===== src/rtl/rr_arbiter_4.sv =====
// rr_arbiter_4: four-requester round-robin arbiter with registered, held grants.
// Define ARB_TIMEOUT_EN to preempt an owner after MAX_HOLD cycles while others wait.
module rr_arbiter_4 #(
  parameter int MAX_HOLD  = 8,
  parameter int RESET_PTR = 0
) (
  input  logic       clk,
  input  logic       rst_n,
  input  logic [3:0] req,
  output logic [3:0] gnt,
  output logic [1:0] gnt_idx,
  output logic       gnt_valid,
  output logic [7:0] hold_cnt
);
  typedef enum logic {IDLE, GRANT} state_t;
`ifdef ARB_TIMEOUT_EN
  localparam bit TO_EN = 1'b1;
`else
  localparam bit TO_EN = 1'b0;
`endif
  state_t     r_state, w_state_nx;
  logic [1:0] r_ptr, w_ptr_nx, r_idx, w_idx_nx, w_base, w_pick;
  logic [3:0] r_gnt, w_gnt_nx;
  logic [7:0] r_hold, w_hold_nx;
  logic       w_to, w_rel, w_scan, w_found;
  assign w_to = TO_EN && r_state == GRANT && r_hold == 8'(MAX_HOLD - 1) && |(req & ~r_gnt);
  always_comb begin
    w_rel = r_state == GRANT && (!req[r_idx] || w_to);
    w_scan = r_state == IDLE || w_rel;
    w_base = r_state == GRANT ? r_idx + 2'd1 : r_ptr;
    w_found = 1'b0;
    w_pick = w_base;
    // scanning downward lets the lowest rotation offset win
    for (int k = 3; k >= 0; k--)
      if (req[w_base + 2'(k)]) begin
        w_found = 1'b1;
        w_pick = w_base + 2'(k);
      end
    w_ptr_nx = w_rel ? r_idx + 2'd1 : r_ptr;
    w_state_nx = !w_scan ? r_state : w_found ? GRANT : IDLE;
    w_idx_nx = !w_scan ? r_idx : w_found ? w_pick : 2'd0;
    w_gnt_nx = !w_scan ? r_gnt : w_found ? 4'b0001 << w_pick : 4'b0000;
    w_hold_nx = w_scan ? 8'd0 : r_hold + {7'd0, r_hold != 8'hff};
  end
  always_ff @(posedge clk or negedge rst_n)
    if (!rst_n) begin
      r_state <= IDLE;
      r_ptr <= 2'(RESET_PTR);
      r_idx <= 2'd0;
      r_gnt <= 4'b0000;
      r_hold <= 8'd0;
    end else begin
      r_state <= w_state_nx;
      r_ptr <= w_ptr_nx;
      r_idx <= w_idx_nx;
      r_gnt <= w_gnt_nx;
      r_hold <= w_hold_nx;
    end
  assign gnt = r_gnt;
  assign gnt_idx = r_idx;
  assign gnt_valid = |r_gnt;
  assign hold_cnt = r_hold;
endmodule


===== config.mk =====
export PLATFORM = ihp-sg13g2
export DESIGN_NAME = rr_arbiter_4
export DESIGN_NICKNAME = d
export VERILOG_FILES = /design/src/rtl/rr_arbiter_4.sv
export SDC_FILE = /design/constraint.sdc
export NUM_CORES = 1
export LEC_CHECK = 0
export ABC_CLOCK_PERIOD_IN_PS = 1500
export BUFFER_PORTS_ARGS = -buffer_cell sg13g2_buf_2
export CAP_MARGIN = 20
export CORE_UTILIZATION = 27
export CTS_CLUSTER_DIAMETER = 150
export DETAILED_ROUTE_END_ITERATION = 10
export PLACE_DENSITY = 0.48
export SLEW_MARGIN = 40
export SYNTH_ARGS = -nofsm -noshare
export SYNTH_HDL_FRONTEND = slang
export SYNTH_SLANG_ARGS = --single-unit

===== constraint.sdc =====
create_clock -name clk -period 1.5 [get_ports clk]
set_input_delay 0.075 -clock clk [delete_from_list [all_inputs] [get_ports clk]]
set_output_delay 0.075 -clock clk [all_outputs]
set_load 0.02 [all_outputs]

=== Word level (Yosys, flattened, before mapping) ===
Index checks and enable logic that the tools add are counted.

* Bitwise operators: 1
* Muxes and demuxes: 23
* Shifts and indexed selects: 1
* Eq/ne operators: 1
* $add $sub $neg: 5
* Order comparisons: 5
* Reductions and logical operators: 4

{| class="wikitable"
|+ Operator list
! kind !! number
|-
| less-than comparator 2 x 3 -> 1 bit, second input constant || 5
|-
| two-way mux 2 bit || 6
|-
| binary-select mux 1 bit (select 2 bit) || 5
|-
| two-way mux 1 bit || 10
|-
| adder 8 x 1 -> 8 bit || 1
|-
| two-way mux 8 bit || 1
|-
| inequality test 8 bit, second input constant || 1
|-
| adder 2 x 1 -> 2 bit, second input constant || 2
|-
| adder 2 bit, second input constant || 2
|-
| two-way mux 4 bit || 1
|-
| OR reduction 4 bit || 1
|-
| left shift 1 x 2 -> 4 bit, first input constant || 1
|-
| logical AND 1 bit || 1
|-
| zero test 1 bit || 1
|-
| logical OR 1 bit || 1
|-
| inverter 1 bit || 1
|}

* Word-level logic and storage cells: 45
* Output and inout bits: 15
* Register bits after elaboration: 17

=== Depth between registers and ports, before layout ===
Gate-level depths: netlist (run 1).

* Word-level depth: 11
* Gate-level depth with buffers: 6
* Gate-level depth less buffers: 5

=== Worst setup path after synthesis (run 1) ===
Ideal clock, no wire load.

* Path type: flip-flop to flip-flop
* From: register r_idx[0] (netlist: gnt_idx[0])
* To: register r_gnt[0] (netlist: gnt[0])
* Period minus slack after synthesis: 1.118 ns
* Data arrival time: 1.001 ns
* Path buffers: 1
* Slack: 0.382 ns
* Cell stages (with the launch flop): 7
* Required time: 1.383 ns
* Library setup time: 0.117 ns
* Cells stage by stage: dfrbpq_1 -> buf_8 -> nand2b_1 -> nand3_1 -> a221oi_1 -> and4_1 -> a21o_1

* Cells in the longest elaborated chain, start to end: 11

{| class="wikitable"
|+ Ends and longest elaborated chain
! what !! RTL line !! text
|-
| start, declared || 22 || <nowiki>logic [1:0] r_ptr, w_ptr_nx, r_idx, w_idx_nx, w_base, w_pick;</nowiki>
|-
| start signal, assigned || 55 || <nowiki>r_idx <= w_idx_nx;</nowiki>
|-
| adder 2 x 1 -> 2 bit || 30 || <nowiki>w_base = r_state == GRANT ? r_idx + 2'd1 : r_ptr;</nowiki>
|-
| two-way mux 2 bit || 30 ||
|-
| adder 2 bit || 35, 37 ||
|-
| binary-select mux 1 bit (select 2 bit) || 35 || <nowiki>if (req[w_base + 2'(k)]) begin</nowiki>
|-
| two-way mux 1 bit (not written as such) || 35 ||
|-
| two-way mux 2 bit (4 in series) || 35 ||
|-
| left shift 1 x 2 -> 4 bit || 42 || <nowiki>w_gnt_nx = !w_scan ? r_gnt : w_found ? 4'b0001 << w_pick : 4'b0000;</nowiki>
|-
| two-way mux 4 bit || 42 ||
|-
| end signal, assigned || 56 || <nowiki>r_gnt <= w_gnt_nx;</nowiki>
|-
| end, declared || 23 || <nowiki>logic [3:0] r_gnt, w_gnt_nx;</nowiki>
|}

Parallel ways exist; a longest one is shown, timed or not. The select of a mux whose other input is x is not followed.
A chain may end at the register's enable or synchronous reset.

=== Worst setup path in the final report (run 1) ===
* From: register r_state
* To: register r_gnt[0] (netlist: gnt[0])

* Cells in the longest elaborated chain, start to end: 10

{| class="wikitable"
|+ Ends and longest elaborated chain
! what !! RTL line !! text
|-
| start, declared || 21 || <nowiki>state_t r_state, w_state_nx;</nowiki>
|-
| start signal, assigned || 53 || <nowiki>r_state <= w_state_nx;</nowiki>
|-
| two-way mux 2 bit || 30 ||
|-
| adder 2 bit || 35, 37 ||
|-
| binary-select mux 1 bit (select 2 bit) || 35 ||
|-
| two-way mux 1 bit (not written as such) || 35 ||
|-
| two-way mux 2 bit (4 in series) || 35 ||
|-
| left shift 1 x 2 -> 4 bit || 42 ||
|-
| two-way mux 4 bit || 42 ||
|}

Parallel ways exist; a longest one is shown, timed or not. The select of a mux whose other input is x is not followed.

==> results of run 1 <==
## layout make-up
type | count | share of cell area [%]
inverter | 2 | 0.5420
timing repair buffer | 27 | 11.56
multi-input combinational | 80 | 42.01
clock inverter | 3 | 0.8130
sequential | 17 | 41.46
clock buffer | 5 | 3.613
## path summary, 6_finish.rpt
check | startpoint | endpoint | slack (ns) | cells past startpoint
worst max-delay path | r_state$_DFFE_PN0P_ | gnt[0]$_DFFE_PN0P_ | 0.29 | 6
worst min-delay path | rst_n | gnt[1]$_DFFE_PN0P_ | 0.07 | 1
worst max register to register | r_state$_DFFE_PN0P_ | gnt[0]$_DFFE_PN0P_ | 0.29 | 6
worst min register to register | gnt[1]$_DFFE_PN0P_ | gnt[1]$_DFFE_PN0P_ | 0.30 | 2
max in group asynchronous | rst_n | hold_cnt[2]$_DFF_PN0_ | 1.13 | 2
min in group clk | req[0] | r_state$_DFFE_PN0P_ | 0.18 | 2
## power groups by stage
stage | combinational [mW] | sequential (mW) | clock, mW
finish | 0.540 | 0.880 | 0.243
global route | 0.603 | 0.899 | 0.273
global placement | 0.550 | 0.882 | 0
detailed placement | 0.548 | 0.889 | 0
CTS | 0.551 | 0.882 | 0.254
floorplan | 0.376 | 0.905 | 0
## cell usage in the layout (no fill, tap or decap), drive strengths merged
| cell | netlist | routed |
|---|---|---|
| buf | 3 | 32 |
| dfrbpq | 17 | 17 |
| o21ai | 10 | 10 |
| nor2 | 9 | 9 |
| and2 | 7 | 7 |
| a21oi | 7 | 7 |
| nand3 | 6 | 6 |
| inv | 2 | 5 |
| nand2b | 5 | 5 |
| a21o | 5 | 5 |
| nand2 | 4 | 4 |
| xnor2 | 3 | 3 |
| nand4 | 3 | 3 |
| and3 | 2 | 2 |
| xor2 | 2 | 2 |
| nor3 | 2 | 2 |
| mux2 | 2 | 2 |
| or3 | 2 | 2 |
| nor2b | 2 | 2 |
| a221oi | 2 | 2 |
| or2 | 2 | 2 |
| mux4 | 1 | 1 |
| or4 | 1 | 1 |
| nand3b | 1 | 1 |
| a22oi | 1 | 1 |
| and4 | 1 | 1 |
## cells in the mapped netlist
library cell,count,area share (%)
and4_1,1,0.82
dfrbpq_1,17,47
a21oi_1,7,3.6
o21ai_1,10,5.1
or2_2,1,0.61
or4_1,1,0.82
buf_8,1,1.3
nand2b_1,5,2.6
a21o_1,5,3.6
nand3_1,6,3.1
a221oi_1,2,1.6
nor3_1,2,1.0
inv_1,2,0.61
xor2_1,2,1.6
nand4_1,3,1.8
a22oi_1,1,0.61
xnor2_1,3,2.5
or3_1,2,1.4
nand2_1,4,1.6
buf_16,1,2.6
nor2_1,9,3.7
nand3b_1,1,0.72
mux4_1,1,2.2
and2_1,7,3.6
or2_1,1,0.51
nor2b_1,2,1.0
and3_1,2,1.4
mux2_1,2,2.0
buf_4,1,0.82
## sequential cells by signal (all words and copies together), names as in the netlist
register and count:
r_ptr 2, r_state 1, gnt_idx 2, gnt 4, hold_cnt 8
## metal layers
metal,GRT usage (%),up-vias,wire (µm)
Metal5,0,-,0
Metal4,0,0,11
Metal3,6.240,6,1620
Metal2,8.535,383,1656
Metal1,-,442,-
## logic make-up (layout without fill, tap and decap cells)
group                     Yosys count  count (layout)  synth area share [%]
DFF                                17              17                 47.03
buffers and inverters               5              37                 5.328
xor gates and xnor gates            5               5                 4.098
AOI/OAI and AO/OA                  25              25                 14.55
muxes                               3               3                 4.201
and+or+nand+nor                    47              47                 24.80
==> impl_metrics.py, run 1 <==
metrics = {
    "outcome": {
        "status": "finished clean",
    },
    "floorplanning": {
        "initial_core_util_pct": 27.66,
        "die_w_um": 116.0,
        "tapCellCount": 0,
        "die_area_um2": 13450,
        "die_h_um": 116.0,
        "coreArea_um2": 6401,
        "num_rows": 21,
        "ios": 21,
    },
    "cts": {
        "cts.path.max_buffers": 2,
        "cts_hold_buf": 0,
        "clock_latency_ns": 0.19,
        "cts_max_level": 2,
        "cts-root-buf": "buf_4",
        "cts_buffers": 5,
        "cts_setup_buffers": 0,
        "cts_tree": "built",
        "clock-sinks": 17,
        "clkTransAtPathRegs_ns": 0.04,
        "cts_resized": 0,
    },
    "power": {
        "power_density_nw_per_um2": 828.1,
        "power.leakage_nw": 280.0,
        "ir_drop_uv": 3610,
        "p_int_mw": 1.166,
        "swShare_pct": 29.88,
        "combPwrFrac_pct": 32.5,
        "p_switching_mw": 0.4970,
        "pwr-share-clk_pct": 14.6,
        "fin_total_pwr_mw": 1.663,
        "power_frac_seq_pct": 52.9,
    },
    "setup_path": {
        "crit_top_cell": "a221oi_1",
        "crit_required_ns": 1.57,
        "start_kind": "flip-flop",
        "path_cells": "buf_1 > and2_1 > a221oi_1 > a221oi_1 > and4_1 > a21o_1",
        "max_stage_delay_ns": 0.26,
        "slowest_stage": "dfrbpq_1",
        "end_kind": "flip-flop",
        "worstPathMaxFanout": 8,
        "cp_top_family": "compound AO/OA/AOI/OAI gates",
        "cp_num_buf_inv": 1,
        "path_class": "flip-flop to flip-flop",
        "cp.arrival_ns": 1.28,
    },
    "yosys": {
        "synth_cell_types": 29,
        "synth_fp_nets": 108,
        "yosys_warnings": 1,
        "syn_area_per_cell_um2": 17.36,
        "syn_inst": 102,
        "synth_area_um2": 1771,
        "synth-seq-cells": 17,
        "synth_seq_area_share_pct": 47.03,
    },
    "routing": {
        "via_count": 831,
        "finalWirelength_mm": 3.288,
        "avgViaCountPerCell": 6.201,
        "drc": 0,
        "postRouteAntennaNets": 0,
        "dr.first_iter.drc_count": 40,
        "drt-pass1-iter-count": 3,
        "wl_per_cell_um": 24.54,
    },
    "final_layout": {
        "multi_input_area_um2": 843.7,
        "final_area_um2": 2009,
        "layout-drive-gt1-share_pct": 19.40,
        "finalNetCount": 139,
        "nFillCells": 444,
        "num_antenna_cells": 0,
        "regArea_um2": 832.8,
        "area_growth_pct": 13.42,
        "final_util_pct": 31.38,
        "fin_cells": 134,
    },
    "sta": {
        "setup_ws_ns": 0.2912,
        "setup-violations-final": 0,
        "relSlewSlack_pct": 89.39,
        "drv_fanout": 0,
        "fin_crit_ns": 1.209,
        "rsz0062_at_grt": "no",
        "final.setup.tns_ns": 0,
        "hold_viol_final": 0,
        "timing.hold.ws_ns": 0.07241,
        "min_period_over_period_pct": 80.59,
        "fmax_mhz": 827.3,
        "drv_slew": 0,
        "clock_skew_ns": 0.004148,
        "worst_pin_slew_ns": 0.2660,
    },
    "grt": {
        "grt_max_degree": 9,
        "grt_overflow_total": 0,
        "antenna_found_initial": 0,
        "grt_usage_pct": 3.625,
        "grt_pass1_vias": 862,
        "grt_pass1_wl_mm": 5.479,
    },
    "placement": {
        "placedInstanceArea_um2": 1920,
        "dp_cells": 126,
        "dpl.hpwl_mm": 2.549,
        "post-place-ws_ns": 0.3137,
        "port_buffers": 20,
        "gp_congestion": 0.5077,
    },
    "run": {
        "drv_cap": 0,
    },
    "worst_hold_path": {
        "hold_class": "primary input to asynchronous set/reset pin",
    },
}
(Power assumes the default switching activity.)
==> run 2: changes to the inputs <==
ABC_AREA = 1   (was unset)
ABC_CLOCK_PERIOD_IN_PS = 1020   (was 1500)
PLACE_DENSITY = 0.49   (was 0.48)
clock period = 1.02 ns   (was 1.5 ns; I/O delays follow)
==> run 2 against run 1 <==
Compared with the run above:
- the flow now finishes with violations (setup timing)
- largest cell class unchanged
- register-to-register slack worse by 0.53 ns
- design area is 33% higher
- fmax down 4.0%
- hold slack better by 0.0057 ns
- routed wire length up 25%
==> impl_metrics.py, run 2 <==
metrics = {
    "yosys": {
        "synth.top_cells.by_area": "dfrbpq_1 46%, nand2_1 13%, o21ai_1 6.5%",
        "syn_area_per_cell_um2": 13.60,
        "synth.top_cell.area_share_pct": 46.04,
        "synth_compound_area_share_pct": 10.23,
        "synthTopCellsByCount": "33 x nand2_1, 17 x dfrbpq_1, 13 x nor2_1, 13 x o21ai_1, 10 x nand3_1",
        "synth_fp_nets": 139,
        "yosysMostFrequentCell": "nand2_1",
        "synthMuxAreaShare_pct": 0,
        "synth_seq_area_share_pct": 46.04,
        "syn_inst": 133,
        "yosysTopAreaCell": "dfrbpq_1",
        "synth_cell_types": 20,
        "yosys.area_share.simple_pct": 36.81,
        "synthXorXnorAreaFrac_pct": 1.605,
        "synth_area_um2": 1809,
        "ys.flop_type": "dfrbpq_1",
        "synth_comb_area_leader": "simple AND/OR/NAND/NOR gates",
        "synth-seq-cells": 17,
        "yosys_warnings": 1,
    },
    "final_layout": {
        "area_growth_pct": 47.84,
        "final_cell_mix": "53 x buf_1, 24 x buf_2, 21 x nand2_1",
        "regArea_um2": 852.8,
        "fin_cells": 220,
        "multi_input_area_um2": 976.1,
        "layout-drive-gt1-share_pct": 35.45,
        "num_antenna_cells": 0,
        "largest_register_ffs": 8,
        "mostFrequentLayoutCell": "buf_1",
        "nFillCells": 427,
        "finalNetCount": 225,
    },
    "sta": {
        "final.setup.tns_ns": -2.151,
        "fin_crit_ns": 1.259,
        "hold_viol_final": 0,
        "clock_skew_ns": 0.002257,
        "rsz0062_at_grt": "yes",
        "fmax_mhz": 794.4,
        "setup-violations-final": 13,
        "drv_fanout": 0,
        "drv_slew": 0,
        "worst_pin_slew_ns": 0.1706,
        "relSlewSlack_pct": 93.19,
        "setup_ws_ns": -0.2388,
        "min_period_over_period_pct": 123.4,
    },
    "setup_path": {
        "start_kind": "flip-flop",
        "cp.arrival_ns": 1.31,
        "crit_required_ns": 1.07,
        "end_kind": "flip-flop",
        "path_class": "flip-flop to flip-flop",
        "worstPathMaxFanout": 6,
    },
    "floorplanning": {
        "ios": 21,
        "die_w_um": 116.9,
        "num_rows": 21,
        "tapCellCount": 0,
        "coreArea_um2": 6439,
        "die_h_um": 116.9,
        "initial_core_util_pct": 28.09,
        "die_area_um2": 13650,
    },
    "routing": {
        "dr.first_iter.drc_count": 65,
        "drc": 0,
        "postRouteAntennaNets": 0,
        "via_count": 1114,
        "wl_metal2_mm": 2.276,
        "finalWirelength_mm": 4.116,
        "drt-pass1-iter-count": 4,
        "wl_metal3_mm": 1.635,
        "wl_per_cell_um": 18.71,
        "routed.top_layer": "Metal4",
        "avgViaCountPerCell": 5.064,
        "wl_metal4_um": 204,
    },
    "grt": {
        "grt_max_degree": 8,
        "grt_usage_pct": 4.375,
        "grt_pass1_wl_mm": 6.624,
        "grt_pass1_vias": 1114,
        "antenna_found_initial": 0,
        "grt_overflow_total": 0,
    },
    "placement": {
        "port_buffers": 20,
        "gp_congestion": 0.4823,
        "dpl.hpwl_mm": 3.080,
        "dp_cells": 196,
    },
    "cts": {
        "clock-sinks": 17,
        "cts-root-buf": "buf_4",
        "cts_max_level": 2,
        "cts_tree": "built",
        "cts.path.max_buffers": 2,
        "clkTransAtPathRegs_ns": 0.04,
        "cts_buffers": 5,
        "clock_latency_ns": 0.19,
    },
    "power": {
        "ir_drop_uv": 7897,
        "power.leakage_nw": 246.6,
        "power_density_nw_per_um2": 1256,
    },
    "run": {
        "drv_cap": 0,
    },
    "worst_hold_path": {
        "hold_class": "primary input to asynchronous set/reset pin",
    },
    "outcome": {
        "violations": "setup timing",
        "status": "complete, but fails checks",
    },
}
-- run 2: cell types whose count changed in the layout (fill, tap and decap cells not counted), moves of 5 or more --
cell / previous run / this run
dfrbpq_1: 17 / 6
dfrbpq_2: 0 / 11
nand2_1: 4 / 21
nand2_2: 0 / 19
and2_1: 7 / 0
inv_1: 5 / 10
buf_1: 7 / 53
-- run 2: logic make-up after synthesis --
kind of cell | count (synthesis)
DFF | 17
buffers and inverters | 14
AOI/OAI and AO/OA | 20
and+or+nand+nor | 80
xor gates and xnor gates | 2
-- run 2: final timing paths --
check,from,endpoint,slack [ns],depth (start not counted)
worst max-delay path,r_state$_DFFE_PN0P_,gnt[2]$_DFFE_PN0P_,-0.24,15
worst min-delay path,rst_n,gnt[2]$_DFFE_PN0P_,0.08,1
worst max register to register,r_state$_DFFE_PN0P_,gnt[2]$_DFFE_PN0P_,-0.24,15
worst min register to register,hold_cnt[0]$_DFF_PN0_,hold_cnt[0]$_DFF_PN0_,0.30,1
max in group asynchronous,rst_n,gnt_idx[0]$_DFFE_PN0P_,0.70,2
min in group clk,req[3],r_state$_DFFE_PN0P_,0.13,3
-- run 2: power by group --
part | internal (mW) | total, mW | switching, mW
clock network | 0.189 | 0.346 | 0.157
registers | 1.18 | 1.27 | 0.0848
logic | 0.783 | 1.75 | 0.963
-- run 2: layer usage --
metal | vias to the layer above | track usage (%)
Metal4 | 0 | 0.1047
Metal1 | 622 | -
Metal3 | 31 | 6.373
Metal5 | - | 0
Metal2 | 461 | 11.76
-- run 2: critical path, stage by stage, from the launching register on --
cell	delay (ns)
dfrbpq_2	0.22
inv_4	0.04
nand2_2	0.04
nand2_2	0.11
buf_1	0.10
nand2_2	0.03
nand2_2	0.05
nand2_2	0.04
nand2_2	0.06
nand2_1	0.06
nand2_2	0.06
nand2_2	0.04
nand2_1	0.05
nand2_1	0.05
nand2_2	0.08
o21ai_1	0.10
-- run 2: layout make-up --
| type | count | share of cell area [%] |
|---|---|---|
| clock buffers | 5 | 2.714 |
| repair buffers | 80 | 24.83 |
| flip-flops and latches | 17 | 31.89 |
| multi-input cells | 102 | 36.50 |
| clock inverters | 3 | 0.6106 |
| inverters | 13 | 3.460 |
-- run 2: metrics by stage --
stage          utilization (%)  hold WS [ns]  worst slack, ns  cell area (µm²)  power, mW
6_report                 41.53       0.07815          -0.2388             2674      3.360
2_1_floorplan                -        0.1480         -0.09183             1849      2.142
5_1_grt                  41.53       0.08244          -0.3581             2674      3.629
3_3_place_gp             36.40        0.2733          -0.2101             2344      2.696
4_1_cts                  40.38       0.08077          -0.2261             2600      3.288
3_5_place_dp             36.40        0.2760          -0.2236             2344      2.715
-- run 2: timing repair --
action	CTS	global route
hold buffers	0	0
pin swaps	10	7
endpoints found under the setup margin	14	16
setup buffers	11	5
gates resized for setup	15	11
==> run 3: changes to the inputs <==
ABC_AREA = unset   (was 1)
CORE_MARGIN = 20   (was unset)
==> run 3 against run 2 <==
Compared with the run above:
- the flow still finishes with violations (setup timing)
- first-iteration DRC count decreased by 29%
- largest power group is now registers
- count of clock-buffer cells in the layout unchanged
- largest cell class unchanged
- combinational power decreased by 36%
- fmax increased by 8.2%
- clock power increased by 3%
==> impl_metrics.py, run 3 (synthesized netlist as in run 1, its figures left out) <==
metrics = {
    "routing": {
        "drt-pass1-iter-count": 4,
        "postRouteAntennaNets": 0,
        "dr.first_iter.drc_count": 46,
        "avgViaCountPerCell": 5.706,
        "finalWirelength_mm": 3.591,
        "via_count": 930,
        "wl_per_cell_um": 22.03,
        "drc": 0,
    },
    "placement": {
        "gp_congestion": 0.5013,
        "dpl.hpwl_mm": 2.679,
        "dp_cells": 144,
        "port_buffers": 20,
    },
    "floorplanning": {
        "tapCellCount": 0,
        "coreArea_um2": 6096,
        "ios": 21,
        "die_w_um": 121.0,
        "die_area_um2": 14640,
        "initial_core_util_pct": 29.05,
        "num_rows": 20,
        "die_h_um": 121.0,
    },
    "cts": {
        "cts-root-buf": "buf_4",
        "cts_tree": "built",
        "cts_max_level": 2,
        "clock_latency_ns": 0.19,
        "cts_buffers": 5,
        "clock-sinks": 17,
        "cts.path.max_buffers": 2,
        "clkTransAtPathRegs_ns": 0.04,
    },
    "outcome": {
        "status": "complete, but fails checks",
        "violations": "setup timing",
    },
    "final_layout": {
        "num_antenna_cells": 0,
        "layout-drive-gt1-share_pct": 23.93,
        "final_cell_mix": "30 x buf_1, 23 x buf_2, 14 x dfrbpq_1",
        "area_growth_pct": 28.89,
        "largest_register_ffs": 8,
        "mostFrequentLayoutCell": "buf_1",
        "finalNetCount": 168,
        "fin_cells": 163,
    },
    "power": {
        "power_density_nw_per_um2": 1198,
        "fin_total_pwr_mw": 2.734,
        "ir_drop_uv": 7097,
        "power.leakage_nw": 245.0,
    },
    "sta": {
        "relSlewSlack_pct": 90.65,
        "drv_fanout": 0,
        "fin_crit_ns": 1.163,
        "setup-violations-final": 7,
        "worst_pin_slew_ns": 0.2346,
        "rsz0062_at_grt": "yes",
        "fmax_mhz": 859.6,
        "clock_skew_ns": 0.005962,
        "setup_ws_ns": -0.1433,
        "min_period_over_period_pct": 114.1,
        "hold_viol_final": 0,
        "drv_slew": 0,
    },
    "setup_path": {
        "path_class": "flip-flop to flip-flop",
        "rr_endpoint": "gnt[3]$_DFFE_PN0P_",
        "start_kind": "flip-flop",
        "rrSetupSlack_ns": -0.14,
        "crit-reg2reg-launch": "r_state$_DFFE_PN0P_",
        "cp.arrival_ns": 1.22,
        "ff2ff_path_depth": 8,
        "crit_required_ns": 1.08,
        "end_kind": "flip-flop",
        "worstPathMaxFanout": 6,
    },
    "run": {
        "drv_cap": 0,
    },
    "grt": {
        "antenna_found_initial": 0,
        "grt_overflow_total": 0,
        "grt_usage_pct": 3.510,
        "grt_pass1_vias": 956,
        "grt_pass1_wl_mm": 5.630,
        "grt_max_degree": 9,
    },
    "worst_hold_path": {
        "hold_class": "primary input to asynchronous set/reset pin",
    },
}
==> run 3: where the power goes <==
part           total, mW  switching, mW  internal (mW)
sequential          1.26          0.106           1.16
combinational       1.12          0.548          0.568
clock              0.355          0.166          0.189
total               2.73          0.820           1.91
==> run 3: critical path: stages (launching register included) <==
cell	delay [ns]
dfrbpq_2	0.22
buf_2	0.09
nand3b_1	0.12
o21ai_1	0.11
a221oi_1	0.12
buf_2	0.11
buf_1	0.07
a21o_1	0.11
o21ai_1	0.08
==> run 3: how the worst max path moves through the flow <==
stage | startpoint | end | slack (ns) | cells after the start
after floorplan | gnt_idx[0]$_DFFE_PN0P_ | gnt[0]$_DFFE_PN0P_ | -0.008 | 6
after CTS | gnt_idx[0]$_DFFE_PN0P_ | gnt[2]$_DFFE_PN0P_ | -0.07 | 6
after global placement | gnt_idx[0]$_DFFE_PN0P_ | gnt[0]$_DFFE_PN0P_ | -0.06 | 5
final | r_state$_DFFE_PN0P_ | gnt[3]$_DFFE_PN0P_ | -0.14 | 8
after global routing | r_state$_DFFE_PN0P_ | gnt[3]$_DFFE_PN0P_ | -0.20 | 8
after detailed placement | gnt_idx[0]$_DFFE_PN0P_ | gnt[2]$_DFFE_PN0P_ | -0.06 | 5
==> run 3: layout make-up <==
type	instances	area [µm²]
Inverter	2	10.89
Sequential cell	17	838.3
Multi-Input combinational cell	80	856.4
Clock inverter	3	16.33
Clock buffer	5	72.58
Fill cell	424	3814
Timing Repair Buffer	56	488.1
==> run 3: per-layer routing <==
metal / GRT usage (%) / wire length (µm) / vias to the layer above
Metal1: - / - / 497
Metal5: 0 / 0 / -
Metal2: 7.639 / 1864 / 431
Metal4: 0 / 18 / 0
Metal3: 6.505 / 1708 / 2
==> run 3: timing repair <==
item	4_1_cts	5_1_grt
setup buffers	11	3
pin swaps	10	9
resized for setup	4	4
hold buffers	0	0
hold endpoints to repair	0	0
endpoints found under the setup margin	6	13
==> run 3: metrics by stage <==
| step | instance area [µm²] | setup slack (ns) | util, % | setup TNS (ns) | hold WS (ns) |
|---|---|---|---|---|---|
| finish | 2283 | -0.1433 | 37.44 | -0.5614 | 0.05074 |
| global route | 2283 | -0.2028 | 37.44 | -0.9987 | 0.04030 |
| global placement | 2061 | -0.06420 | 33.81 | -0.2435 | 0.2417 |
| floorplan | 1787 | -0.008066 | - | -0.008066 | 0.1480 |
| CTS | 2272 | -0.06745 | 37.26 | -0.3348 | 0.04594 |
| detailed placement | 2061 | -0.06442 | 33.81 | -0.2749 | 0.2403 |
